**src/rtl/pc_seq_if.sv**
```systemverilog
// pc_seq_if: groups the fetch-stage control and status signals of the PC sequencer.
//   master modport: decode/control and fetch side. It drives the requests and reads the PC state.
//   slave  modport: pc_sequencer. It receives the requests and drives the PC state.
// Signals:
//   stall, fetch_ready, branch_req, branch_target, exc_req, eret_req   (master -> slave)
//   pc, pc_valid, epc, exc_bd, addr_err                                (slave -> master)
interface pc_seq_if #(
    parameter int WIDTH = 32
);
    logic             stall;
    logic             fetch_ready;
    logic             branch_req;
    logic [WIDTH-1:0] branch_target;
    logic             exc_req;
    logic             eret_req;
    logic [WIDTH-1:0] pc;
    logic             pc_valid;
    logic [WIDTH-1:0] epc;
    logic             exc_bd;
    logic             addr_err;

    modport master (
        output stall, fetch_ready, branch_req, branch_target, exc_req, eret_req,
        input  pc, pc_valid, epc, exc_bd, addr_err
    );

    modport slave (
        input  stall, fetch_ready, branch_req, branch_target, exc_req, eret_req,
        output pc, pc_valid, epc, exc_bd, addr_err
    );
endinterface

```
**src/rtl/pc_sequencer.sv**
```systemverilog
// pc_sequencer: holds the fetch program counter for the MIPS fetch stage.
// Each cycle it selects the next PC from one of these sources:
//   - the sequential increment,
//   - a branch or jump redirect, with an optional delay slot,
//   - the exception vector, which also captures EPC and the branch-delay flag,
//   - an ERET return to EPC.
// Ports:
//   clk    clock. All state updates on the rising edge.
//   reset  synchronous, active-high reset.
//   bus    pc_seq_if.slave. It carries these signals:
//            inputs:  stall, fetch_ready, branch_req, branch_target, exc_req, eret_req
//            outputs: pc, pc_valid, epc, exc_bd, addr_err. All outputs are registered.
module pc_sequencer #(
    parameter int               WIDTH        = 32,
    parameter logic [WIDTH-1:0] RESET_VECTOR = 32'h00400020,
    parameter logic [WIDTH-1:0] EXC_VECTOR   = 32'h80000180,
    parameter int               INCR         = 4,
    parameter bit               DELAY_SLOT   = 1'b1
) (
    input  logic      clk,
    input  logic      reset,
    pc_seq_if.slave   bus
);
    localparam logic [WIDTH-1:0] INCR_W = WIDTH'(INCR);

    typedef enum logic {
        ST_SEQ,   // normal sequential fetch
        ST_SLOT   // redirect pending; pc addresses the delay slot
    } state_t;

    state_t           state_q, state_d;
    logic [WIDTH-1:0] pc_q, pc_d;
    logic [WIDTH-1:0] target_q, target_d;
    logic [WIDTH-1:0] epc_q, epc_d;
    logic             pc_valid_q, pc_valid_d;
    logic             exc_bd_q, exc_bd_d;
    logic             addr_err_q, addr_err_d;

    logic             adv;
    logic [WIDTH-1:0] aligned_target;
    logic             misaligned;

    always_comb begin
        adv            = pc_valid_q & bus.fetch_ready & ~bus.stall;
        aligned_target = {bus.branch_target[WIDTH-1:2], 2'b00};
        misaligned     = |bus.branch_target[1:0];

        pc_d       = pc_q;
        state_d    = state_q;
        target_d   = target_q;
        epc_d      = epc_q;
        exc_bd_d   = exc_bd_q;
        addr_err_d = 1'b0;
        // pc_valid becomes 1 on the first edge out of reset and stays 1.
        pc_valid_d = 1'b1;

        if (pc_valid_q && bus.exc_req) begin
            // An exception ignores stall and fetch_ready. In the delay slot,
            // EPC points back at the branch so the branch is re-executed after return.
            if (state_q == ST_SLOT) begin
                epc_d    = pc_q - INCR_W;
                exc_bd_d = 1'b1;
            end else begin
                epc_d    = pc_q;
                exc_bd_d = 1'b0;
            end
            pc_d     = EXC_VECTOR;
            state_d  = ST_SEQ;
            target_d = '0;
        end else if (adv) begin
            if (bus.eret_req) begin
                pc_d     = epc_q;
                state_d  = ST_SEQ;
                target_d = '0;
            end else if (state_q == ST_SLOT) begin
                // A branch request in the delay slot is ignored here.
                pc_d    = target_q;
                state_d = ST_SEQ;
            end else if (bus.branch_req) begin
                addr_err_d = misaligned;
                if (DELAY_SLOT) begin
                    pc_d     = pc_q + INCR_W;
                    target_d = aligned_target;
                    state_d  = ST_SLOT;
                end else begin
                    pc_d = aligned_target;
                end
            end else begin
                pc_d = pc_q + INCR_W;
            end
        end
    end

    always_ff @(posedge clk) begin
        if (reset) begin
            state_q    <= ST_SEQ;
            pc_q       <= RESET_VECTOR;
            target_q   <= '0;
            epc_q      <= '0;
            pc_valid_q <= 1'b0;
            exc_bd_q   <= 1'b0;
            addr_err_q <= 1'b0;
        end else begin
            state_q    <= state_d;
            pc_q       <= pc_d;
            target_q   <= target_d;
            epc_q      <= epc_d;
            pc_valid_q <= pc_valid_d;
            exc_bd_q   <= exc_bd_d;
            addr_err_q <= addr_err_d;
        end
    end

    assign bus.pc       = pc_q;
    assign bus.pc_valid = pc_valid_q;
    assign bus.epc      = epc_q;
    assign bus.exc_bd   = exc_bd_q;
    assign bus.addr_err = addr_err_q;
endmodule

```
**src/flat_wrapper.sv**
```systemverilog
// flat-port wrapper written by rule: the top's interface ports become plain ports
module pc_sequencer_flat 
#(
    parameter int               WIDTH        = 32,
    parameter logic [WIDTH-1:0] RESET_VECTOR = 32'h00400020,
    parameter logic [WIDTH-1:0] EXC_VECTOR   = 32'h80000180,
    parameter int               INCR         = 4,
    parameter bit               DELAY_SLOT   = 1'b1
)
  (clk, reset, bus_stall, bus_fetch_ready, bus_branch_req, bus_branch_target, bus_exc_req, bus_eret_req, bus_pc, bus_pc_valid, bus_epc, bus_exc_bd, bus_addr_err);
  pc_seq_if #(.WIDTH(WIDTH)) bus_i ();
  input  logic clk;
  input  logic reset;
  input wire logic [$bits(bus_i.stall)-1:0] bus_stall;
  input wire logic [$bits(bus_i.fetch_ready)-1:0] bus_fetch_ready;
  input wire logic [$bits(bus_i.branch_req)-1:0] bus_branch_req;
  input wire logic [$bits(bus_i.branch_target)-1:0] bus_branch_target;
  input wire logic [$bits(bus_i.exc_req)-1:0] bus_exc_req;
  input wire logic [$bits(bus_i.eret_req)-1:0] bus_eret_req;
  output wire logic [$bits(bus_i.pc)-1:0] bus_pc;
  output wire logic [$bits(bus_i.pc_valid)-1:0] bus_pc_valid;
  output wire logic [$bits(bus_i.epc)-1:0] bus_epc;
  output wire logic [$bits(bus_i.exc_bd)-1:0] bus_exc_bd;
  output wire logic [$bits(bus_i.addr_err)-1:0] bus_addr_err;
  assign bus_i.stall = bus_stall;
  assign bus_i.fetch_ready = bus_fetch_ready;
  assign bus_i.branch_req = bus_branch_req;
  assign bus_i.branch_target = bus_branch_target;
  assign bus_i.exc_req = bus_exc_req;
  assign bus_i.eret_req = bus_eret_req;
  assign bus_pc = bus_i.pc;
  assign bus_pc_valid = bus_i.pc_valid;
  assign bus_epc = bus_i.epc;
  assign bus_exc_bd = bus_i.exc_bd;
  assign bus_addr_err = bus_i.addr_err;
  pc_sequencer #(.WIDTH(WIDTH), .RESET_VECTOR(RESET_VECTOR), .EXC_VECTOR(EXC_VECTOR), .INCR(INCR), .DELAY_SLOT(DELAY_SLOT)) u_core (.clk(clk), .reset(reset), .bus(bus_i));
endmodule
```
**config.mk**
```make
export PLATFORM = ihp-sg13g2
export DESIGN_NAME = pc_sequencer_flat
export DESIGN_NICKNAME = d
export VERILOG_FILES = /design/src/rtl/pc_seq_if.sv /design/src/rtl/pc_sequencer.sv /design/src/flat_wrapper.sv
export SDC_FILE = /design/constraint.sdc
export NUM_CORES = 1
export LEC_CHECK = 0
export BUFFER_PORTS_ARGS = -buffer_cell sg13g2_buf_2
export CAP_MARGIN = 5
export CELL_PAD_IN_SITES_DETAIL_PLACEMENT = 0
export CELL_PAD_IN_SITES_GLOBAL_PLACEMENT = 1
export CORE_ASPECT_RATIO = 0.75
export CORE_MARGIN = 25
export CORE_UTILIZATION = 48
export CTS_CLUSTER_DIAMETER = 120
export DETAILED_ROUTE_END_ITERATION = 7
export PLACE_DENSITY_LB_ADDON = 0.1
export SYNTH_ARGS = -nofsm -noshare
export SYNTH_HDL_FRONTEND = slang
export SYNTH_SLANG_ARGS = --single-unit
```
**constraint.sdc**
```tcl
create_clock -name clk -period 3.7 [get_ports clk]
set_input_delay 0.185 -clock clk [delete_from_list [all_inputs] [get_ports clk]]
set_output_delay 0.185 -clock clk [all_outputs]
set_load 0.1 [all_outputs]
```
==> impl_metrics.py, run 1 <==
metrics = {
    "timing": {
        "fin_skew_ns": 0.00421,
        "fanout_violations": 1,
        "setup_slack_ns": 1.77,
        "fin_crit_ns": 1.93,
        "worstMarginPinSlew_ns": 0.476,
        "finalHoldViolCount": 0,
        "fin_crit_sh_pct": 52.3,
        "setup_viol": 0,
        "rsz0062_at_grt": "no",
        "finalSetupTns_ns": 0,
        "drv_slew": 0,
        "hold-worst-slack_ns": 0.0447,
        "max-slew-margin-rel_pct": 81.0,
        "clock.fmax_ghz": 0.517,
    },
    "logic_synthesis": {
        "netlist_area_um2": 10800,
        "ys.flop_type": "dfrbpq_1",
        "synth.top_cells.by_area": "dfrbpq_1, o21ai_1, a21oi_1, nand2_1, xnor2_1",
        "synth_commonest_cells": "o21ai_1, dfrbpq_1, nand2_1, a21oi_1, buf_1",
        "synth_cell_type_count": 32,
        "ys_seq_elements": 98,
        "netlist_instances": 727,
        "avgSynthCellArea_um2": 14.8,
        "ys_seq_area_share_pct": 44.6,
        "yosys.area.top_type": "dfrbpq_1",
        "synth.most_common_cell": "o21ai_1",
        "yosys.area.top_type_share_pct": 44.6,
        "ys_warn_count": 1,
    },
    "clocking": {
        "cts-root-buf": "buf_8",
        "cts_buffer_depth": 2,
        "clk_latency_ns": 0.30,
        "postCtsHoldBufs": 0,
        "cts.sinks": 98,
        "path_clk_slew_ns": 0.03,
        "cts_setup_buffers": 0,
        "numCtsBuffers": 17,
        "cts_max_level": 4,
        "ctsResizeCount": 0,
        "cts_tree": "built",
    },
    "worst_setup_path": {
        "crit_fanout": 8,
        "ff2ff_setup_slack_ns": 1.77,
        "reg2reg_to": "u_core.target_q[5]",
        "required_ns": 3.87,
        "critPathLaunch": "u_core.bus.pc_valid",
        "end_kind": "flip-flop",
        "rr_worst_depth": 8,
        "crit_type": "flip-flop to flip-flop",
        "worst-endpoint-arrival_ns": 2.10,
        "critPathLaunchType": "flip-flop",
        "reg2reg_from": "u_core.bus.pc_valid",
    },
    "die": {
        "dieArea_um2": 40100,
        "core_area_um2": 21500,
        "fp-row-count": 33,
        "initial_utilization_pct": 50.1,
        "pin_count": 106,
        "tap_cells": 0,
        "die_y_um": 180,
        "die_x_um": 223,
    },
    "global_routing": {
        "grt_usage_pct": 9.23,
        "grt_overflow": 0,
        "grt_pass1_wl_mm": 41.1,
        "antenna_found_initial": 0,
        "grt_pass1_vias": 5756,
        "grt_start_max_net_pins": 17,
    },
    "place": {
        "placedCellCount": 924,
        "dpl-instance-area_um2": 12200,
        "gp_congestion": 0.499,
        "pre_cts_slack_ns": 1.81,
        "hpwl_mm": 22.4,
        "port_buffers": 105,
    },
    "run_status": {
        "violations": "max-fanout violations",
        "outcome": "finished, violations left",
    },
    "drt": {
        "metal3_length_mm": 13.7,
        "wl_metal4_mm": 1.03,
        "wl_metal2_mm": 12.7,
        "routed_wl_mm": 27.5,
        "drt_iter0_markers": 496,
        "num_vias": 5694,
        "vias_per_cell": 5.96,
        "drc": 0,
        "first_pass_iters": 5,
        "ant_nets": 0,
        "wl_per_cell_um": 28.8,
    },
    "finish": {
        "utilization_pct": 60.6,
        "final_area_um2": 13000,
        "syn_to_final_growth_pct": 21.0,
        "nets": 982,
        "diodes": 0,
        "finalNonFillerCells": 955,
        "post_route_cells_drive_above_1_share_pct": 13.2,
    },
    "power": {
        "peakVddDrop_mv": 3.65,
        "leakage_nw": 591,
        "finalPower_mw": 2.75,
        "p_per_area_nw_per_um2": 211,
    },
    "hold_path": {
        "hold-path-cell-count": 3,
        "hold_class": "primary input to flip-flop",
        "hold_end": "u_core.target_q[11]",
        "hold_start": "bus_branch_target[11]",
    },
    "job": {
        "max_cap_violations": 0,
    },
}
-- registers in the layout, indices dropped and copies added, names as in the netlist --
name	flops
u_core.bus.exc_bd	1
u_core.bus.addr_err	1
u_core.state_q	1
u_core.bus.pc	32
u_core.target_q	30
u_core.bus.epc	32
u_core.bus.pc_valid	1
-- placed cells by master, fill, tap and decap left out, types with 28 or more instances in the layout --
master    count
buf_1        77
nand2_1      78
a21oi_1      65
xnor2_1      29
buf_2       105
inv_1        63
dfrbpq_1     98
nor2_1       30
nor3_1       28
o21ai_1     101
tiehi        98
-- layout make-up --
type                       instances  area, um^2
inverter                          49         267
tie                               98         711
multi-input combinational        497        4920
fill                            1173        8460
timing repair buffer             182        1510
clock inverter                    14        76.2
clock buffer                      17         749
sequential                        98        4800
-- logic make-up (layout without fill, tap and decap cells) --
family	count (synthesis)	after routing	share of synthesized area [%]
AND/OR/NAND/NOR	254	254	21.6
AO/OA/AOI/OAI	202	202	18.3
buffers and inverters	131	262	9.69
flip-flops	98	98	44.6
XOR/XNOR	34	34	4.58
multiplexers	7	7	1.18
other	1	98	0.0674
-- worst max path at each step --
| stage | endpoint | slack [ns] | cells past startpoint |
|---|---|---|---|
| 2_1_floorplan | u_core.bus.pc[31] | 1.99 | 8 |
| 3_3_place_gp | u_core.target_q[4] | 1.89 | 9 |
| 3_5_place_dp | u_core.target_q[5] | 1.81 | 8 |
| 4_1_cts | u_core.target_q[5] | 1.78 | 8 |
| 5_1_grt | u_core.target_q[5] | 1.51 | 8 |
| 6_report | u_core.target_q[5] | 1.77 | 8 |
-- power by group --
part	switching, mW	internal [mW]	total, mW
logic	0.203	0.0636	0.267
clock network	0.337	0.659	0.996
registers	0.0222	1.47	1.49
total	0.563	2.19	2.75
-- metal layers --
metal / global-route usage (%) / up-vias / share of wire (%)
Metal1: - / 2930 / -
Metal2: 20.5 / 2586 / 46
Metal4: 0.291 / 6 / 3.8
Metal5: 0.0351 / - / 0.28
Metal3: 16.5 / 172 / 50
-- critical path, cell delays in order, from the launching register on --
cell      delay (ns)
dfrbpq_1        0.25
nand3b_1        0.35
nor3_1          0.30
and2_1          0.22
buf_1           0.19
buf_1           0.17
buf_1           0.19
nand2_1         0.09
o21ai_1         0.04
No activity file was read; power rests on OpenSTA's default activity.
==> run 2, diff against run 1 <==
--- a/config.mk
+++ b/config.mk
@@ -11,7 +11,7 @@
 export CELL_PAD_IN_SITES_GLOBAL_PLACEMENT = 1
 export CORE_ASPECT_RATIO = 0.75
 export CORE_MARGIN = 25
-export CORE_UTILIZATION = 48
+export CORE_UTILIZATION = 45
 export CTS_CLUSTER_DIAMETER = 120
 export DETAILED_ROUTE_END_ITERATION = 7
 export PLACE_DENSITY_LB_ADDON = 0.1
==> constraint.sdc (replaced) <==
create_clock -name clk -period 2 [get_ports clk]
set_input_delay 0.1 -clock clk [delete_from_list [all_inputs] [get_ports clk]]
set_output_delay 0.1 -clock clk [all_outputs]
set_load 0.1 [all_outputs]
==> run 2 against run 1 <==
The run still ends with max-fanout violations unresolved. Clock skew hardly changed. Critical endpoint is now u_core.bus.addr_err. Via count is 2.5% higher. Critical path type is now primary input to flip-flop. Sequential cell count stayed put. Design area is 4.7% higher.
==> impl_metrics.py, run 2 (same netlist as run 1, synthesis figures left out) <==
metrics = {
    "run_status": {
        "outcome": "finished, violations left",
        "violations": "max-fanout violations",
    },
    "power": {
        "p_per_area_nw_per_um2": 378,
        "leakage_nw": 689,
        "peakVddDrop_mv": 7.92,
    },
    "die": {
        "fp-row-count": 35,
        "pin_count": 106,
        "dieArea_um2": 42100,
        "die_x_um": 229,
        "core_area_um2": 23600,
        "die_y_um": 184,
        "tap_cells": 0,
        "initial_utilization_pct": 45.7,
    },
    "worst_setup_path": {
        "rr_worst_depth": 6,
        "ff2ff_setup_slack_ns": 0.24,
        "worst-endpoint-arrival_ns": 1.97,
        "required_ns": 2.19,
        "crit_fanout": 8,
        "path_buf_inv": 6,
        "reg2reg_from": "u_core.bus.pc[10]",
        "critPathLaunch": "reset",
        "crit_chain": "dlygate4sd3_1 -> buf_2 -> a21o_1 -> nor3_2 -> and2_1 -> buf_1 -> buf_1 -> o21ai_1 -> dlygate4sd3_1 -> inv_1",
        "crit_type": "primary input to flip-flop",
        "end_kind": "flip-flop",
        "critPathLaunchType": "primary input",
        "crit_family": "buffers and inverters",
        "cp_slowest_cell": "dlygate4sd3_1",
        "slowest_delay_ns": 0.38,
        "reg2reg_to": "u_core.bus.epc[28]",
    },
    "timing": {
        "finalHoldViolCount": 0,
        "rsz0062_at_grt": "no",
        "worstMarginPinSlew_ns": 0.481,
        "fin_crit_sh_pct": 89.1,
        "clock.fmax_ghz": 0.561,
        "drv_slew": 0,
        "max-slew-margin-rel_pct": 80.8,
        "fin_skew_ns": 0.00447,
        "fanout_violations": 1,
        "setup_viol": 0,
        "finalSetupTns_ns": 0,
        "fin_crit_ns": 1.78,
    },
    "place": {
        "gp_congestion": 0.505,
        "port_buffers": 105,
        "hpwl_mm": 22.9,
        "dpl-instance-area_um2": 12300,
    },
    "drt": {
        "ant_nets": 0,
        "first_pass_iters": 5,
        "vias_per_cell": 5.86,
        "wl_per_cell_um": 28.5,
        "wl_metal2_mm": 12.9,
        "routed_wl_mm": 28.4,
        "metal3_length_mm": 14.6,
        "drc": 0,
        "wl_metal4_um": 869,
        "num_vias": 5838,
        "drt_iter0_markers": 370,
    },
    "finish": {
        "final_common_cell": "buf_2",
        "post_route_cells_drive_above_1_share_pct": 13.1,
        "diodes": 0,
        "syn_to_final_growth_pct": 26.7,
        "nFillCells": 1326,
        "final_cell_mix": "buf_2, o21ai_1, dfrbpq_1, tiehi, buf_1",
        "final_area_um2": 13600,
        "nets": 1023,
    },
    "hold_path": {
        "hold-path-cell-count": 3,
        "hold_end": "u_core.state_q",
        "hold_class": "primary input to flip-flop",
        "hold_start": "bus_branch_req",
    },
    "global_routing": {
        "grt_overflow": 0,
        "grt_pass1_wl_mm": 42.9,
        "antenna_found_initial": 0,
        "grt_pass1_vias": 6019,
        "grt_start_max_net_pins": 17,
        "grt_usage_pct": 9.07,
    },
    "clocking": {
        "cts_buffer_depth": 2,
        "numCtsBuffers": 17,
        "cts-root-buf": "buf_8",
        "cts.sinks": 98,
        "clk_latency_ns": 0.30,
        "cts_max_level": 4,
        "cts_setup_buffers": 0,
        "cts_tree": "built",
        "path_clk_slew_ns": 0.03,
    },
    "job": {
        "max_cap_violations": 0,
    },
}
-- run 2: per-layer routing --
metal   up-vias  track usage (%)  part of all wire [%]
Metal1     3018                -                     -
Metal2     2667             19.8                    46
Metal3      149             16.7                    51
Metal4        4           0.0314                   3.1
Metal5        -                0                 0.081
-- run 2: repair_timing --
item / in CTS / in global routing
setup endpoints to repair: 0 / 1
hold buffers: 33 / 0
gates resized for setup: 0 / 1
hold endpoints to repair: 35 / 0
-- run 2: how the worst max path moves through the flow --
stage / endpoint / slack, ns / cells past startpoint
finish: u_core.bus.addr_err / 0.22 / 10
global route: u_core.bus.addr_err / 0.12 / 10
CTS: u_core.bus.addr_err / 0.11 / 10
detailed placement: u_core.bus.epc[28] / 0.28 / 6
global placement: u_core.bus.epc[30] / 0.35 / 6
floorplan: u_core.bus.pc[31] / 0.29 / 8
-- run 2: cell type report --
class	instances	area (um^2)	area share [%]
Sequential cell	98	4800	35.2
Clock buffer	17	749	5.49
Timing Repair Buffer	223	2110	15.5
Clock inverter	14	76.2	0.559
Multi-Input combinational cell	497	4920	36.1
Tie cell	98	711	5.21
Inverter	49	267	1.96
-- run 2: metrics by stage --
step	total power, mW	cells	setup WS (ns)	util (%)	hold slack (ns)
after global routing	5.30	996	0.119	57.9	0.0704
after floorplan	3.14	824	0.293	-	0.196
after detailed placement	3.28	932	0.285	52.1	0.265
after global placement	3.27	932	0.347	52.1	0.261
after CTS	5.18	996	0.114	57.9	0.0669
final	5.16	996	0.218	57.9	0.0753
-- run 2: power by group --
| group | switching (mW) | internal, mW |
|---|---|---|
| clock network | 0.644 | 1.22 |
| registers | 0.0379 | 2.72 |
| logic | 0.384 | 0.153 |
-- run 2: tightest hold or removal path, delay by kind of cell --
| family | cells | cell delay [ns] |
|---|---|---|
| buffers and inverters | 1 | 0.07 |
| AOI/OAI and AO/OA | 1 | 0.08 |
| and+or+nand+nor | 1 | 0.09 |
